===== src/rtl/pulse_maker_mc.sv =====
// pulse_maker_mc: multi-channel falling-edge pulse generator with programmable delay/width and status
// Ports:
//   clk      - single clock, all state on posedge
//   reset    - asynchronous, active-high
//   in       - per-channel trigger inputs (falling edge)
//   dly, wid - shared delay / pulse width, captured at trigger (wid 0 acts as 1)
//   clr_ovr  - synchronous clear of all overrun flags
//   out_n    - registered active-low pulses
//   busy     - channel sequencing (not IDLE)
//   done     - one-cycle strobe when a pulse completes
//   ovr      - sticky flag, set when a trigger is ignored
// Option: define PULSE_MAKER_MC_SYNC_EN to put a 2-flop synchroniser on every in bit.
module pulse_maker_mc #(
    parameter int CHANNELS = 4,
    parameter int DLY_W    = 4,
    parameter int WID_W    = 4,
    parameter int RETRIG   = 0
) (
    input  logic                clk,
    input  logic                reset,
    input  logic [CHANNELS-1:0] in,
    input  logic [DLY_W-1:0]    dly,
    input  logic [WID_W-1:0]    wid,
    input  logic                clr_ovr,
    output logic [CHANNELS-1:0] out_n,
    output logic [CHANNELS-1:0] busy,
    output logic [CHANNELS-1:0] done,
    output logic [CHANNELS-1:0] ovr
);
    localparam int CW = (DLY_W > WID_W) ? DLY_W : WID_W;
    localparam logic [CW-1:0] ONE = CW'(1);

    typedef enum logic [1:0] {IDLE, DELAY, PULSE} state_t;

    logic [CHANNELS-1:0] w_in_s, r_in_q, w_trig;
    logic [CW-1:0]       w_dly, w_wid;

    // Sample history resets as if the line were low, so a line already low
    // when reset releases must first be seen high before it can fire.
`ifdef PULSE_MAKER_MC_SYNC_EN
    logic [CHANNELS-1:0] r_s1, r_s2;
    always_ff @(posedge clk or posedge reset) begin
        if (reset) begin
            r_s1 <= '0;
            r_s2 <= '0;
        end else begin
            r_s1 <= in;
            r_s2 <= r_s1;
        end
    end
    assign w_in_s = r_s2;
`else
    assign w_in_s = in;
`endif

    always_ff @(posedge clk or posedge reset) begin
        if (reset) r_in_q <= '0;
        else       r_in_q <= w_in_s;
    end

    assign w_trig = r_in_q & ~w_in_s;
    assign w_dly  = CW'(dly);
    assign w_wid  = (wid == '0) ? ONE : CW'(wid);

    for (genvar c = 0; c < CHANNELS; c++) begin : g_ch
        state_t        r_state, w_next;
        logic [CW-1:0] r_cnt, w_cnt, r_wid, w_wid_n;
        logic          r_out_n, r_done, r_ovr;
        logic          w_load, w_ign, w_out_n, w_done, w_ovr;

        // A trigger starts a sequence from IDLE, or restarts one when retriggering is allowed.
        assign w_load = w_trig[c] && (r_state == IDLE || RETRIG != 0);
        assign w_ign  = w_trig[c] && r_state != IDLE && RETRIG == 0;

        always_ff @(posedge clk or posedge reset) begin
            if (reset) begin
                r_state <= IDLE;
                r_cnt   <= '0;
                r_wid   <= ONE;
                r_out_n <= 1'b1;
                r_done  <= 1'b0;
                r_ovr   <= 1'b0;
            end else begin
                r_state <= w_next;
                r_cnt   <= w_cnt;
                r_wid   <= w_wid_n;
                r_out_n <= w_out_n;
                r_done  <= w_done;
                r_ovr   <= w_ovr;
            end
        end

        // Width is captured at trigger so a later change of wid cannot stretch a pending pulse.
        always_comb begin
            w_next  = r_state;
            w_cnt   = r_cnt;
            w_wid_n = r_wid;
            if (w_load) begin
                w_next  = (dly == '0) ? PULSE : DELAY;
                w_cnt   = (dly == '0) ? w_wid : w_dly;
                w_wid_n = w_wid;
            end else if (r_state == DELAY) begin
                w_next = (r_cnt == ONE) ? PULSE : DELAY;
                w_cnt  = (r_cnt == ONE) ? r_wid : r_cnt - ONE;
            end else if (r_state == PULSE) begin
                w_next = (r_cnt == ONE) ? IDLE : PULSE;
                w_cnt  = r_cnt - ONE;
            end
        end

        // A restart on the last pulse cycle suppresses done; an ignored trigger beats clr_ovr.
        always_comb begin
            w_out_n = (w_next != PULSE);
            w_done  = (r_state == PULSE) && (r_cnt == ONE) && !w_load;
            w_ovr   = w_ign || (r_ovr && !clr_ovr);
        end

        assign out_n[c] = r_out_n;
        assign busy[c]  = (r_state != IDLE);
        assign done[c]  = r_done;
        assign ovr[c]   = r_ovr;
    end
endmodule


===== config.mk =====
export PLATFORM = ihp-sg13g2
export DESIGN_NAME = pulse_maker_mc
export DESIGN_NICKNAME = d
export VERILOG_FILES = /design/src/rtl/pulse_maker_mc.sv
export SDC_FILE = /design/constraint.sdc
export NUM_CORES = 1
export LEC_CHECK = 0
export ABC_CLOCK_PERIOD_IN_PS = 4600
export BUFFER_PORTS_ARGS = -buffer_cell sg13g2_buf_2
export CAP_MARGIN = 20
export CORE_UTILIZATION = 50
export DETAILED_ROUTE_END_ITERATION = 10
export GPL_TIMING_DRIVEN = 0
export PLACE_DENSITY = 0.69
export SLEW_MARGIN = 5
export SYNTH_ARGS = -nofsm -noshare
export SYNTH_HDL_FRONTEND = slang
export SYNTH_SLANG_ARGS = --single-unit

===== constraint.sdc =====
create_clock -name clk -period 4.6 [get_ports clk]
set_input_delay 0.92 -clock clk [delete_from_list [all_inputs] [get_ports clk]]
set_output_delay 0.92 -clock clk [all_outputs]
set_load 0.03 [all_outputs]

==> results list, run 1 <==
- Post-cts gate resize count: 0
- The smallest clock period supported by the final layout is computed as 1830 ps.
- The number of max-fanout violations in the final report is 0.
- Routed length on Metal4: around 200 um
* Final cell utilization of the core: 0.576
* Die span in x: 138 um
- Post-route insts no fill: 361
* Cell row count: 26
- Power Density: 189 nW/um^2
- Total power for the finished layout comes to 1.10 mW.
* Final RePlAce weighted congestion: 0.486
- Setup repair after global routing missed its margin: no
- Of the synthesized area, sequential elements account for 0.515.
* Endpoint required time on the critical path: approximately 3700 ps
* Worst hold slack: ~290 ps
- Post-synthesis to final-layout area growth: 9.20%
- For this run, global-route usage on Metal2 was measured as 0.169.
- Synthesized-area fraction occupied by ao, oa, aoi and oai cells: 0.116
* Critical path's largest stage delay: 240 ps
- Slew at the pin closest to its max-slew limit: 421 ps
- CTS tree: built
- Crit path launch type: flop
- After clock tree synthesis, the setup repair step added 0 buffers.
- Type of the tightest min-delay check: flop to flop
* Final Hold Viols: 0
- Once detailed placement completed, the half-perimeter wirelength came to a little under 7000 um.
- Leading post-synthesis cells by cell area: dfrbpq_1, mux2_1, o21ai_1
- Detailed-route vias per instance: 6.34
- The worst path meets setup with 2770 ps of slack.
- The final layout contains routed wiring with a total length of 9060 um.
- With fillers left out, the area of the finished cells amounts to 5820 sq um.
- Number of warnings reported in the yosys synthesis log: 1
- For this run the aggregate overflow at the end of global routing stands at 0.
- The design received a total of 0 well taps at floorplan.
* Top fanout value on the critical path: 8
- Counting instances in the post-synthesis netlist gives the leading cell types as dfrbpq_1, o21ai_1, inv_1, nor2_1, nand2_1.
- The most common cell in the synthesized netlist is dfrbpq_1.
- Setup total negative slack on the finished layout was measured at 0 ps.
- For flop-to-flop paths, the worst setup slack is 3460 ps.
- Of the cells placed in the final design, the portion with a size suffix greater than 1 is 0.161.
* CTS hold repair buffers: 0
* Detailed-router iteration count before antenna repair: 4
- The later pin in the worst-skew pair is clocked with a latency of 240 ps.
* Endpoint kind of the worst setup timing path: output pin
- Status: finished clean
* Syn_area_per_cell: between 15 and 20 sq um
- Max Buffers Root-to-Sink: 2
* Peak ir drop on the vdd network: 1810 uV
* GRT Metal4 Usage: 0
- Synthesized netlist net count: around 330
- Simple-Gate Fraction of Synth Area: 0.232
- The number of cells on the worst reg-to-reg path is 6.
- Dividing the final minimum period by the clock period gives 0.398.
* Metal2 routed wirelength after detailed routing: 4740 um
- The number of different library cells used by synthesis comes to 36.
* Proportion of netlist area held by the largest area contributor: 0.515
- Global-route layer with the greatest usage: Metal2
* Vertical die dimension: 138 um
* Number of setup violations in the final report: 0
- Primary flip-flop cell chosen by synthesis mapping: dfrbpq_1
* Critical path class: flop to output pin
* Number of filler instances in the final layout: 567
- Total placed cells including tap cells: 352
- Traced cell by cell, the critical path runs through nor2_2, inv_1, buf_2.
- For this run, global-route usage on Metal3 was measured as 0.108.
- The floorplan step defined a core boundary enclosing 10,100 sq um.
- Summed over all cells, the static leakage comes to just under 300 nW.
- Number of max-cap violations: 0
- The largest individual stage delay along the critical path comes from the cell dfrbpq_1.
- Relative slew slack: 0.832
* Count of mapped cells out of synthesis: slightly above 300
- In this run the tool buffered the top-level ports with 30 buffer cells.
- Once detail routing completed, the nets flagged for antenna violations numbered 0.
* Worst slack, placed: 2670 ps
- Count of boundary I/O pins: 31
- The clock tree synthesis step divided the H-tree into 3 levels.
- Fin. max-slew vios: 0
- Antenna diode count: 0
- Maximum number of pins on one net before global-route repair: 9
- Via Count: around 2.3k
- After detailed routing, the number of remaining DRC violations is 0.
* Clock tree sinks: 56
* Syn Std Cell Area: between 5000 and 6000 sq um
* Largest family of logic cells by synthesized area: simple AND/OR/NAND/NOR gates
* First-pass GRT wire length: 14,700 um
- After clock tree synthesis, the clock-pin slew on the worst setup and hold paths is 50 ps.
- The die covers 19,100 sq um.
- For this configuration, the core starts out at a cell density of 0.528.
- Starting DRC count in detailed routing: roughly 140
- Number of buffers added by the clock tree synthesis step: 9
- dfrbpq_1 takes more of the synthesized area than any other cell.
* Parity-gate share of the synthesized area counting xor and xnor cells: 0.00817
- Clock skew on the completed layout was measured at 7.81 ps.
- Of the post-synthesis cell area, the part taken by muxes is 0.0688.
- Maximum clock frequency: 546 MHz
- Dividing the detail-routed wire length by the instance count gives about 25 um.
- Arrival time worst endpoint: 910 ps
* All-layer global routing usage: 0.0673
- The number of antenna violations at the first check in global routing is 0.
* Area of placed instances: 5690 sq um
- After synthesis the netlist holds a flip-flop and latch count of 56.
* WHS Path Cells: 2
- Root cell of the clock tree: buf_4
* Vias in the first global route: 2,406
* Wire length on Metal3: 4120 um
* Post-layout nets: 378
==> layout by cell type, fill, tap and decap left out, drive strengths merged <==
cell / netlist / layout
nor4: 7 / 7
nand3: 11 / 11
inv: 22 / 22
nor2b: 15 / 15
nand2: 20 / 20
a221oi: 10 / 10
and4: 3 / 3
or2: 4 / 4
xnor2: 1 / 1
mux2: 20 / 20
nor2: 26 / 26
a21o: 5 / 5
a21oi: 11 / 11
nand4: 1 / 1
dfrbpq: 56 / 56
o21ai: 26 / 26
and2: 6 / 6
buf: 18 / 69
nor3: 14 / 14
and3: 2 / 2
a22oi: 7 / 7
xor2: 2 / 2
or4: 2 / 2
nand3b: 3 / 3
nand2b: 15 / 15
or3: 3 / 3
==> registers in the layout, summed over array words and instances (netlist names) <==
register / cells
g_ch.r_cnt: 16
g_ch.r_wid: 16
g_ch.r_out_n: 4
g_ch.r_state: 8
g_ch.r_ovr: 4
r_in_q: 4
g_ch.r_done: 4
==> critical path: cells and delay by family, from the launching register on <==
family / cells / cell delay (ps)
flops: 1 / 240
buf+inv: 2 / 270
simple gates: 1 / 170
==> final timing paths <==
kind / endpoint / start
setup reg to reg: g_ch[1].r_cnt[2] / g_ch[1].r_cnt[0]
min in group asynchronous: g_ch[3].r_wid[0] / reset
setup / recovery: busy[1] / g_ch[1].r_state[1]
max in group asynchronous: g_ch[2].r_out_n / reset
hold / removal: g_ch[1].r_ovr / g_ch[1].r_ovr
hold reg to reg: g_ch[1].r_ovr / g_ch[1].r_ovr
==> layout make-up <==
type / count / area, sq um / area share
Multi-Input combinational cell: 214 / 2270 / 0.390
Sequential cell: 56 / 2740 / 0.472
Buffer: 18 / 194 / 0.0334
Clock buffer: 9 / 131 / 0.0225
Timing Repair Buffer: 42 / 359 / 0.0618
Inverter: 22 / 122 / 0.0209
==> power breakdown <==
| group | total [mW] | switching [mW] | internal [mW] |
|---|---|---|---|
| logic | 0.189 | 0.0934 | 0.0960 |
| clock network | 0.174 | 0.102 | 0.0723 |
| registers | 0.733 | 0.0253 | 0.707 |
| total | 1.10 | 0.221 | 0.876 |
==> per-layer routing <==
layer / up-vias / share of wire
Metal5: - / 0
Metal4: 0 / 0.022
Metal3: 41 / 0.45
Metal2: 1026 / 0.52
Metal1: 1221 / -
==> cell families after synthesis <==
family | count (synthesis)
simple gates | 132
compound gates | 59
flops | 56
buf+inv | 40
mux | 20
xor+xnor | 3
(Power assumes the default switching activity.)
==> inputs of run 2 (changes only) <==
ABC_AREA = 1   (was unset)
ABC_CLOCK_PERIOD_IN_PS = 1800   (was 4600)
clock period = 1.8 ns   (was 4.6 ns; I/O delays follow)
==> run 2 against run 1 <==
  * Synthesized cell count rose by 30%
  * Power rose to 3.7 times the previous value
  * Routed wire length down 3.5%
  * Design area up 3.0%
  * Utilization is 1.2 points lower
  * Count of clock-buffer cells in the layout stayed put
  * Highest routed layer unchanged
  * Critical path depth unchanged
  * Largest power group unchanged
  * Global-route usage is 0.26 points lower
  * Flip-flop and latch count stayed put
  * Via count is 9.7% higher
  * Clock skew decreased by 4.2 ps
  * Largest cell class unchanged
  * Area after synthesis up 3.2%
==> results list, run 2 <==
- Number of warnings reported in the yosys synthesis log: 1
- The number of different library cells used by synthesis comes to 20.
* Crit path launch type: flop
- Via Count: 2,510
* Sequential fraction of the synthesis area: 0.499
- Count of buffers from port buffering: 30
- For the worst flop-to-flop path, the logic depth is 8.
* Detailed-route vias per instance: 5.52
- Cell row count: 27
- The sequential cells in the finished layout cover a total of 2740 sq um.
* Time the final worst path needs with I/O delays and setup: 1140 ps
- Final Hold Viols: 0
- Entering global routing, the biggest net connects 9 pins.
- Max-cap violations in this run came to 0.
* Type of the tightest min-delay check: input pin to flop
- Area enclosed by the die boundary: between 15,000 and 20,000 sq um
* Primary flip-flop cell chosen by synthesis mapping: dfrbpq_1
* Multi-input logic area: 2260 sq um
- Root cell of the clock tree: buf_4
* Endpoint kind of the worst setup timing path: output pin
* Number of buffers added by the clock tree synthesis step: 9
- Setup clock skew after layout: 3.62 ps
- Die span in x: 140 um
- Top fanout value on the critical path: 7
- Vias in the first global route: 2,539
- Tap cell count: 0
- Library cell occupying the most area in the post-synthesis netlist: dfrbpq_1
- Summing internal, switching and leakage power gives 4.02 mW.
* Total congestion overflow after global routing: 0
- The mapped netlist covers 5500 sq um.
* Number of setup violations in the final report: 0
- # Post-CTS Setup Buffers: 0
- In this run, post-CTS hold repair placed 0 buffers.
- Wirelength per Cell: 19.2 um
- Of the cells placed in the final design, the portion with a size suffix greater than 1 is 0.145.
- The die is roughly 140 um tall.
* Leading post-synthesis cells by cell area: dfrbpq_1, nand2_1, nor2_1
- For the pin with the worst max-slew slack, the measured transition is 228 ps.
* Maximum clock frequency: 878 MHz
- The number of antenna violations at the first check in global routing was 0.
* Power Density: 670 nW/um^2
- The most critical setup path has its startpoint at g_ch[0].r_state[0].
- Placed wire-length estimate: 6700 um
- Post-synthesis to final-layout area growth: 9.05%
- The core region is 10,600 sq um.
* Termination of the worst setup path: busy[0]
- Data on the critical path is required at its endpoint by 1440 ps.
* Starting DRC count in detailed routing: 148
- The first global-routing pass estimated 14,500 um of wire.
- Largest registers: g_ch.r_cnt (16), g_ch.r_wid (16), g_ch.r_state (8)
- Slack of the worst reg-to-reg path: 710 ps
* Flops & latches, synth: 56
* Post-layout nets: 472
* Synthesized netlist net count: between 400 and 500
- IR analysis of the VDD net gives a maximum drop of 4750 uV.
- The H-tree was split into 3 levels.
* Initial core utilization: 0.517
- The number of pins with negative max-slew slack in the final report is 0.
- Worst r2r dst: g_ch[2].r_out_n
- STA puts the critical path data arrival time at between 700 and 800 ps.
- All-layer global routing usage: 0.0648
- Number of filler instances in the final layout: 627
- The analysis attributes to cell leakage a power of 310 nW.
- CTS tree: built
- Routed Wire Length: 8740 um
* Worst slack, placed: 521 ps
- The setup path with the least slack is of type flop to output pin.
- Syn_area_per_cell: 13.6 sq um
* Final RePlAce weighted congestion: 0.463
- The library cells used most frequently in the layout, excluding fill and tap cells, are nand2_1, nor2_1, dfrbpq_1.
* Top cells by count, synth: nand2_1, nor2_1, dfrbpq_1, inv_1, a21oi_1
- For this run, design rule violations remaining after detail routing come to 0.
- Setup repair after global routing missed its margin: no
- On the final layout, the worst hold slack is 213 ps.
- Post-cts gate resize count: 0
* Number of max-fanout violations in the final report: 0
- For the worst-skew pair, the clock arrives at the later sink with an insertion delay of 230 ps.
* Post-route antenna net violation count: 0
- Proportion of netlist area held by the largest area contributor: 0.499
- The library cell used most frequently in the layout, excluding fill and tap cells, is nand2_1.
- Crit Reg-Reg Startpoint: g_ch[2].r_state[0]
- Cell with the most instances after synthesis: nand2_1
* Clock transition at the register clock pins on the worst setup and hold paths after CTS: around 50 ps
* Relative slew slack: 0.909
- Status: finished clean
- Post-route clock period utilization: 0.632
- Antenna diode count: 0
- The first TritonRoute pass finished after 4 iterations.
- Setup slack closes at 662 ps.
* Clock tree sinks: 56
* Max Buffers Root-to-Sink: 2
* Count of boundary I/O pins: 31
- Count of mapped cells out of synthesis: 403
## run 2: kinds of logic (layout without fill, tap and decap cells)
logic type / after synthesis / count (layout) / synth area share
xor+xnor: 5 / 5 / 0.0132
simple gates: 226 / 226 / 0.326
buf+inv: 73 / 125 / 0.0901
flops: 56 / 56 / 0.499
compound gates: 43 / 43 / 0.0720
## run 2: how the worst min path moves through the flow
stage / cells after the start / slack (ps) / from / endpoint
2_1_floorplan: 2 / 260 / g_ch[0].r_ovr / g_ch[0].r_ovr
3_3_place_gp: 2 / 280 / g_ch[1].r_ovr / g_ch[1].r_ovr
3_5_place_dp: 2 / 280 / g_ch[0].r_ovr / g_ch[0].r_ovr
4_1_cts: 1 / 200 / in[0] / r_in_q[0]
5_1_grt: 1 / 180 / in[0] / r_in_q[0]
6_report: 1 / 210 / in[2] / r_in_q[2]
## run 2: where the power goes
group,total [mW],switching [mW],internal (mW)
Sequential,2.40,0.178,2.22
Combinational,1.18,0.719,0.460
Clock,0.436,0.251,0.185
Total,4.02,1.15,2.87
## run 2: worst max-delay path, cell delays in order (launching register included)
cell and delay (ps):
dfrbpq_1 270, nor2_2 80, inv_1 70, buf_2 130
## run 2: metal layers
metal | share of wire | wire length [um] | track usage | vias up
Metal1 | - | - | - | 1393
Metal2 | 0.57 | 4970 | 0.171 | 1078
Metal3 | 0.41 | 3610 | 0.0974 | 39
Metal4 | 0.019 | 167 | 0 | 0
Metal5 | 0 | 0 | 0 | -
## run 2: area by class of cell
| cell class | instances | area share |
|---|---|---|
| inverter | 57 | 0.0539 |
| buffer | 16 | 0.0288 |
| clock buffer | 9 | 0.0218 |
| sequential | 56 | 0.458 |
| timing repair buffer | 43 | 0.0612 |
| multi-input combinational | 274 | 0.377 |
## run 2: metrics by stage
stage,TNS [ps],cell area (sq um),instances,utilization
floorplan,0,5500,403,-
global placement,-8450,5770,433,0.543
detailed placement,0,5860,446,0.551
CTS,0,5990,455,0.564
global route,0,5990,455,0.564
finish,0,5990,455,0.564
==> inputs of run 3 (changes only) <==
ABC_CLOCK_PERIOD_IN_PS = 1100   (was 1800)
clock period = 1.1 ns   (was 1.8 ns; I/O delays follow)
==> run 3 against run 2 <==
  * Clock power rose by 68%
  * Combinational power rose by 65%
  * Non-clock buffer count rose by 8
  * Critical path depth rose by 4
  * Critical path type is now flop to flop
  * Largest power group unchanged
==> results list, run 3 (synthesis results as in run 2) <==
- Critical path class: flop to flop
- For the worst flop-to-flop path, the logic depth is 7.
- Arrival time worst endpoint: between 1000 and 1500 ps
- The via count of the first global-routing pass is 2,522.
* Maximum clock frequency: around 960 MHz
* All-layer global routing usage: 0.0660
- On the worst path, the slowest cell contributes a delay of between 200 and 250 ps.
* Slack of the worst reg-to-reg path: 60 ps
- Metal2 routed wirelength after detailed routing: 5170 um
* Psw: 1.91 mW
- The first global-routing pass estimated 14,600 um of wire.
- For this configuration, the core starts out at a cell density of 0.517.
- Summed over all layers, the global routing overflow is 0.
* Post-synthesis to final-layout area growth: 10.4%
* Internal Power: 4.72 mW
- Number of filler instances in the final layout: 627
- Drt drc: 0
- The tightest hold path in the finished design has a slack of 66.6 ps.
- The layer flagged by global routing as most heavily used is Metal2.
- The worst setup path is launched from a flop.
- Share of final-layout standard cells stronger than drive strength 1: 0.158
- Share of total power in sequential cells: 0.595
- For this run, the post-layout net count is 480.
* Status: finished clean
- Across the run, the number of max-cap violations was 0.
* Final RePlAce weighted congestion: 0.463
* Clock transition at the register clock pins on the worst setup and hold paths after CTS: 50 ps
- Dividing the detail-routed via count by the number of cells gives 5.52.
- Time the final worst path needs with I/O delays and setup: 1040 ps
- Final Hold Viols: 0
* CTS hold repair buffers: 0
* Count of H-tree levels built during CTS: 3
- In this run the worst path has a maximum fanout of 8.
- Overall power after layout: 6.62 mW
* Fraction of power spent switching nets: 0.288
* Post-route clock period utilization: 0.943
- The floorplan step defined a core boundary enclosing around 11,000 sq um.
* CTS tree: built
- Peak ir drop on the vdd network: about 15,000 uV
- Number of antenna violations at the first check in global routing: 0
- In the layout the commonest cells are nand2_1, nor2_1, dfrbpq_1.
* Setup repair after global routing missed its margin: yes
- Setup violations remaining at the end of the flow were counted as 0.
- Number of buffers added by the clock tree synthesis step: 9
- Area enclosed by the die boundary: 19,600 sq um
- Slowest cell on the critical path: dfrbpq_1
* Slew at the pin closest to its max-slew limit: 243 ps
- Final setup margin: 62.8 ps
- Endpoint kind of the worst setup timing path: flop
* Placed wire-length estimate: roughly 6700 um
* Count of buffers from port buffering: 30
* Starting DRC count in detailed routing: 149
* Maximum number of pins on one net before global-route repair: 9
- Between clock sinks in the finished design, the worst skew comes to 5.35 ps.
- The share of total power dissipated in the clock network is 0.111.
- No sink is reached through more buffers than the 2 on the longest clock path.
- Most common library cell in the layout ignoring fill and taps: nand2_1
- The number of max-fanout violations in the final report came to 0.
- Of the total power, combinational logic draws 0.295.
* Number of logic stages on the critical path including buffering: 7
* Clock tree sinks: 56
* Antenna diode count: 0
- For the worst-skew pair, the clock arrives at the later sink with an insertion delay of 240 ps.
- For this block, the via count after detailed routing is 2,557.
* Power Density: around 1100 nW/um^2
- Once detail routing completed, the nets flagged for antenna violations numbered 0.
- The finished layout holds between 400 and 500 standard cells, fillers aside.
- Root cell of the clock tree: buf_4
- Dividing the detail-routed wire length by the instance count gives 19.6 um.
- Ordered list of cells on the worst path: nor2_2, inv_2, nor2_2, buf_8, buf_2, a22oi_1, nor2_1
- Measured against its own limit, the worst slew margin works out to 0.903.
- Detailed-router iteration count before antenna repair: 4
- Across the placement rows, the number of tap cells is 0.
* Type of the tightest min-delay check: input pin to flop
* Buf/Inv on CP: 3
- Largest registers: g_ch.r_cnt (16), g_ch.r_wid (16), g_ch.r_state (8)
- Vertical die dimension: 140 um
* Wire length on Metal3: ~3800 um
- Die span in x: 140 um
* Total placed cells including tap cells: 446
* Count of boundary I/O pins: 31
* Crit-path most repeated cell: nor2_2
* Worst slack, placed: -54.4 ps
* Sequential Area: 2750 sq um
- For this design the static power due to leakage is 306 nW.
- GRT Metal4 Usage: 0
* Metal3 global-route usage: 0.102
- Category of cells accounting for the largest share of critical-path delay: simple AND/OR/NAND/NOR gates
* Multi-input logic area: 2260 sq um
- Endpoint required time on the critical path: 1220 ps
- WHS Path Cells: 1
- Routed length on Metal4: 130 um
- For this run, global-route usage on Metal2 was measured as 0.170.
- Routed Wire Length: 9090 um
* Fin. max-slew vios: 0
- Cell row count: 27
## run 3: cell type report
| cell class | instances | area share |
|---|---|---|
| flip-flops and latches | 56 | 0.453 |
| multi-input cells | 274 | 0.372 |
| repair buffers | 51 | 0.0720 |
| inverters | 57 | 0.0535 |
| plain buffers | 16 | 0.0284 |
| clock buffers | 9 | 0.0215 |
## run 3: power groups by stage
stage | registers (mW) | clock network [mW] | logic (mW)
after global routing | 3.99 | 0.819 | 2.22
after detailed placement | 3.98 | 0 | 1.92
after global placement | 3.96 | 0 | 1.86
final | 3.94 | 0.733 | 1.95
after CTS | 3.93 | 0.753 | 1.93
after floorplan | 3.89 | 0 | 1.51
## run 3: metal layers
| metal | up-vias | share of wire |
|---|---|---|
| Metal1 | 1406 | - |
| Metal2 | 1119 | 0.57 |
| Metal3 | 32 | 0.42 |
| Metal4 | 0 | 0.014 |
| Metal5 | - | 0 |
## run 3: what timing repair did
item | CTS | global route
setup buffers | 0 | 8
gates resized for setup | 1 | 4
endpoints found under the hold margin | 0 | 0
setup endpoints to repair | 1 | 17
pin swaps | 0 | 3
## run 3: stage by stage
stage / util / cell area, sq um / setup TNS [ps]
4_1_cts: 0.564 / 6000 / 0
5_1_grt: 0.571 / 6070 / -28.3
3_3_place_gp: 0.543 / 5770 / -3660
3_5_place_dp: 0.552 / 5860 / -578
2_1_floorplan: - / 5500 / 0
6_report: 0.571 / 6070 / 0
## run 3: final timing paths
check | from | endpoint
setup reg to reg | g_ch[1].r_state[0] | g_ch[1].r_out_n
max in group asynchronous | reset | g_ch[0].r_cnt[3]
hold reg to reg | g_ch[0].r_ovr | g_ch[0].r_ovr
min in group asynchronous | reset | g_ch[1].r_wid[0]
setup / recovery | g_ch[1].r_state[0] | g_ch[1].r_out_n
hold / removal | in[0] | r_in_q[0]
## run 3: worst register-to-register path, delay by kind of cell, from the launching register on
| kind | cells | stage delay [ps] |
|---|---|---|
| compound gates | 1 | 100 |
| flops | 1 | 240 |
| simple gates | 3 | 300 |
| buf+inv | 3 | 270 |
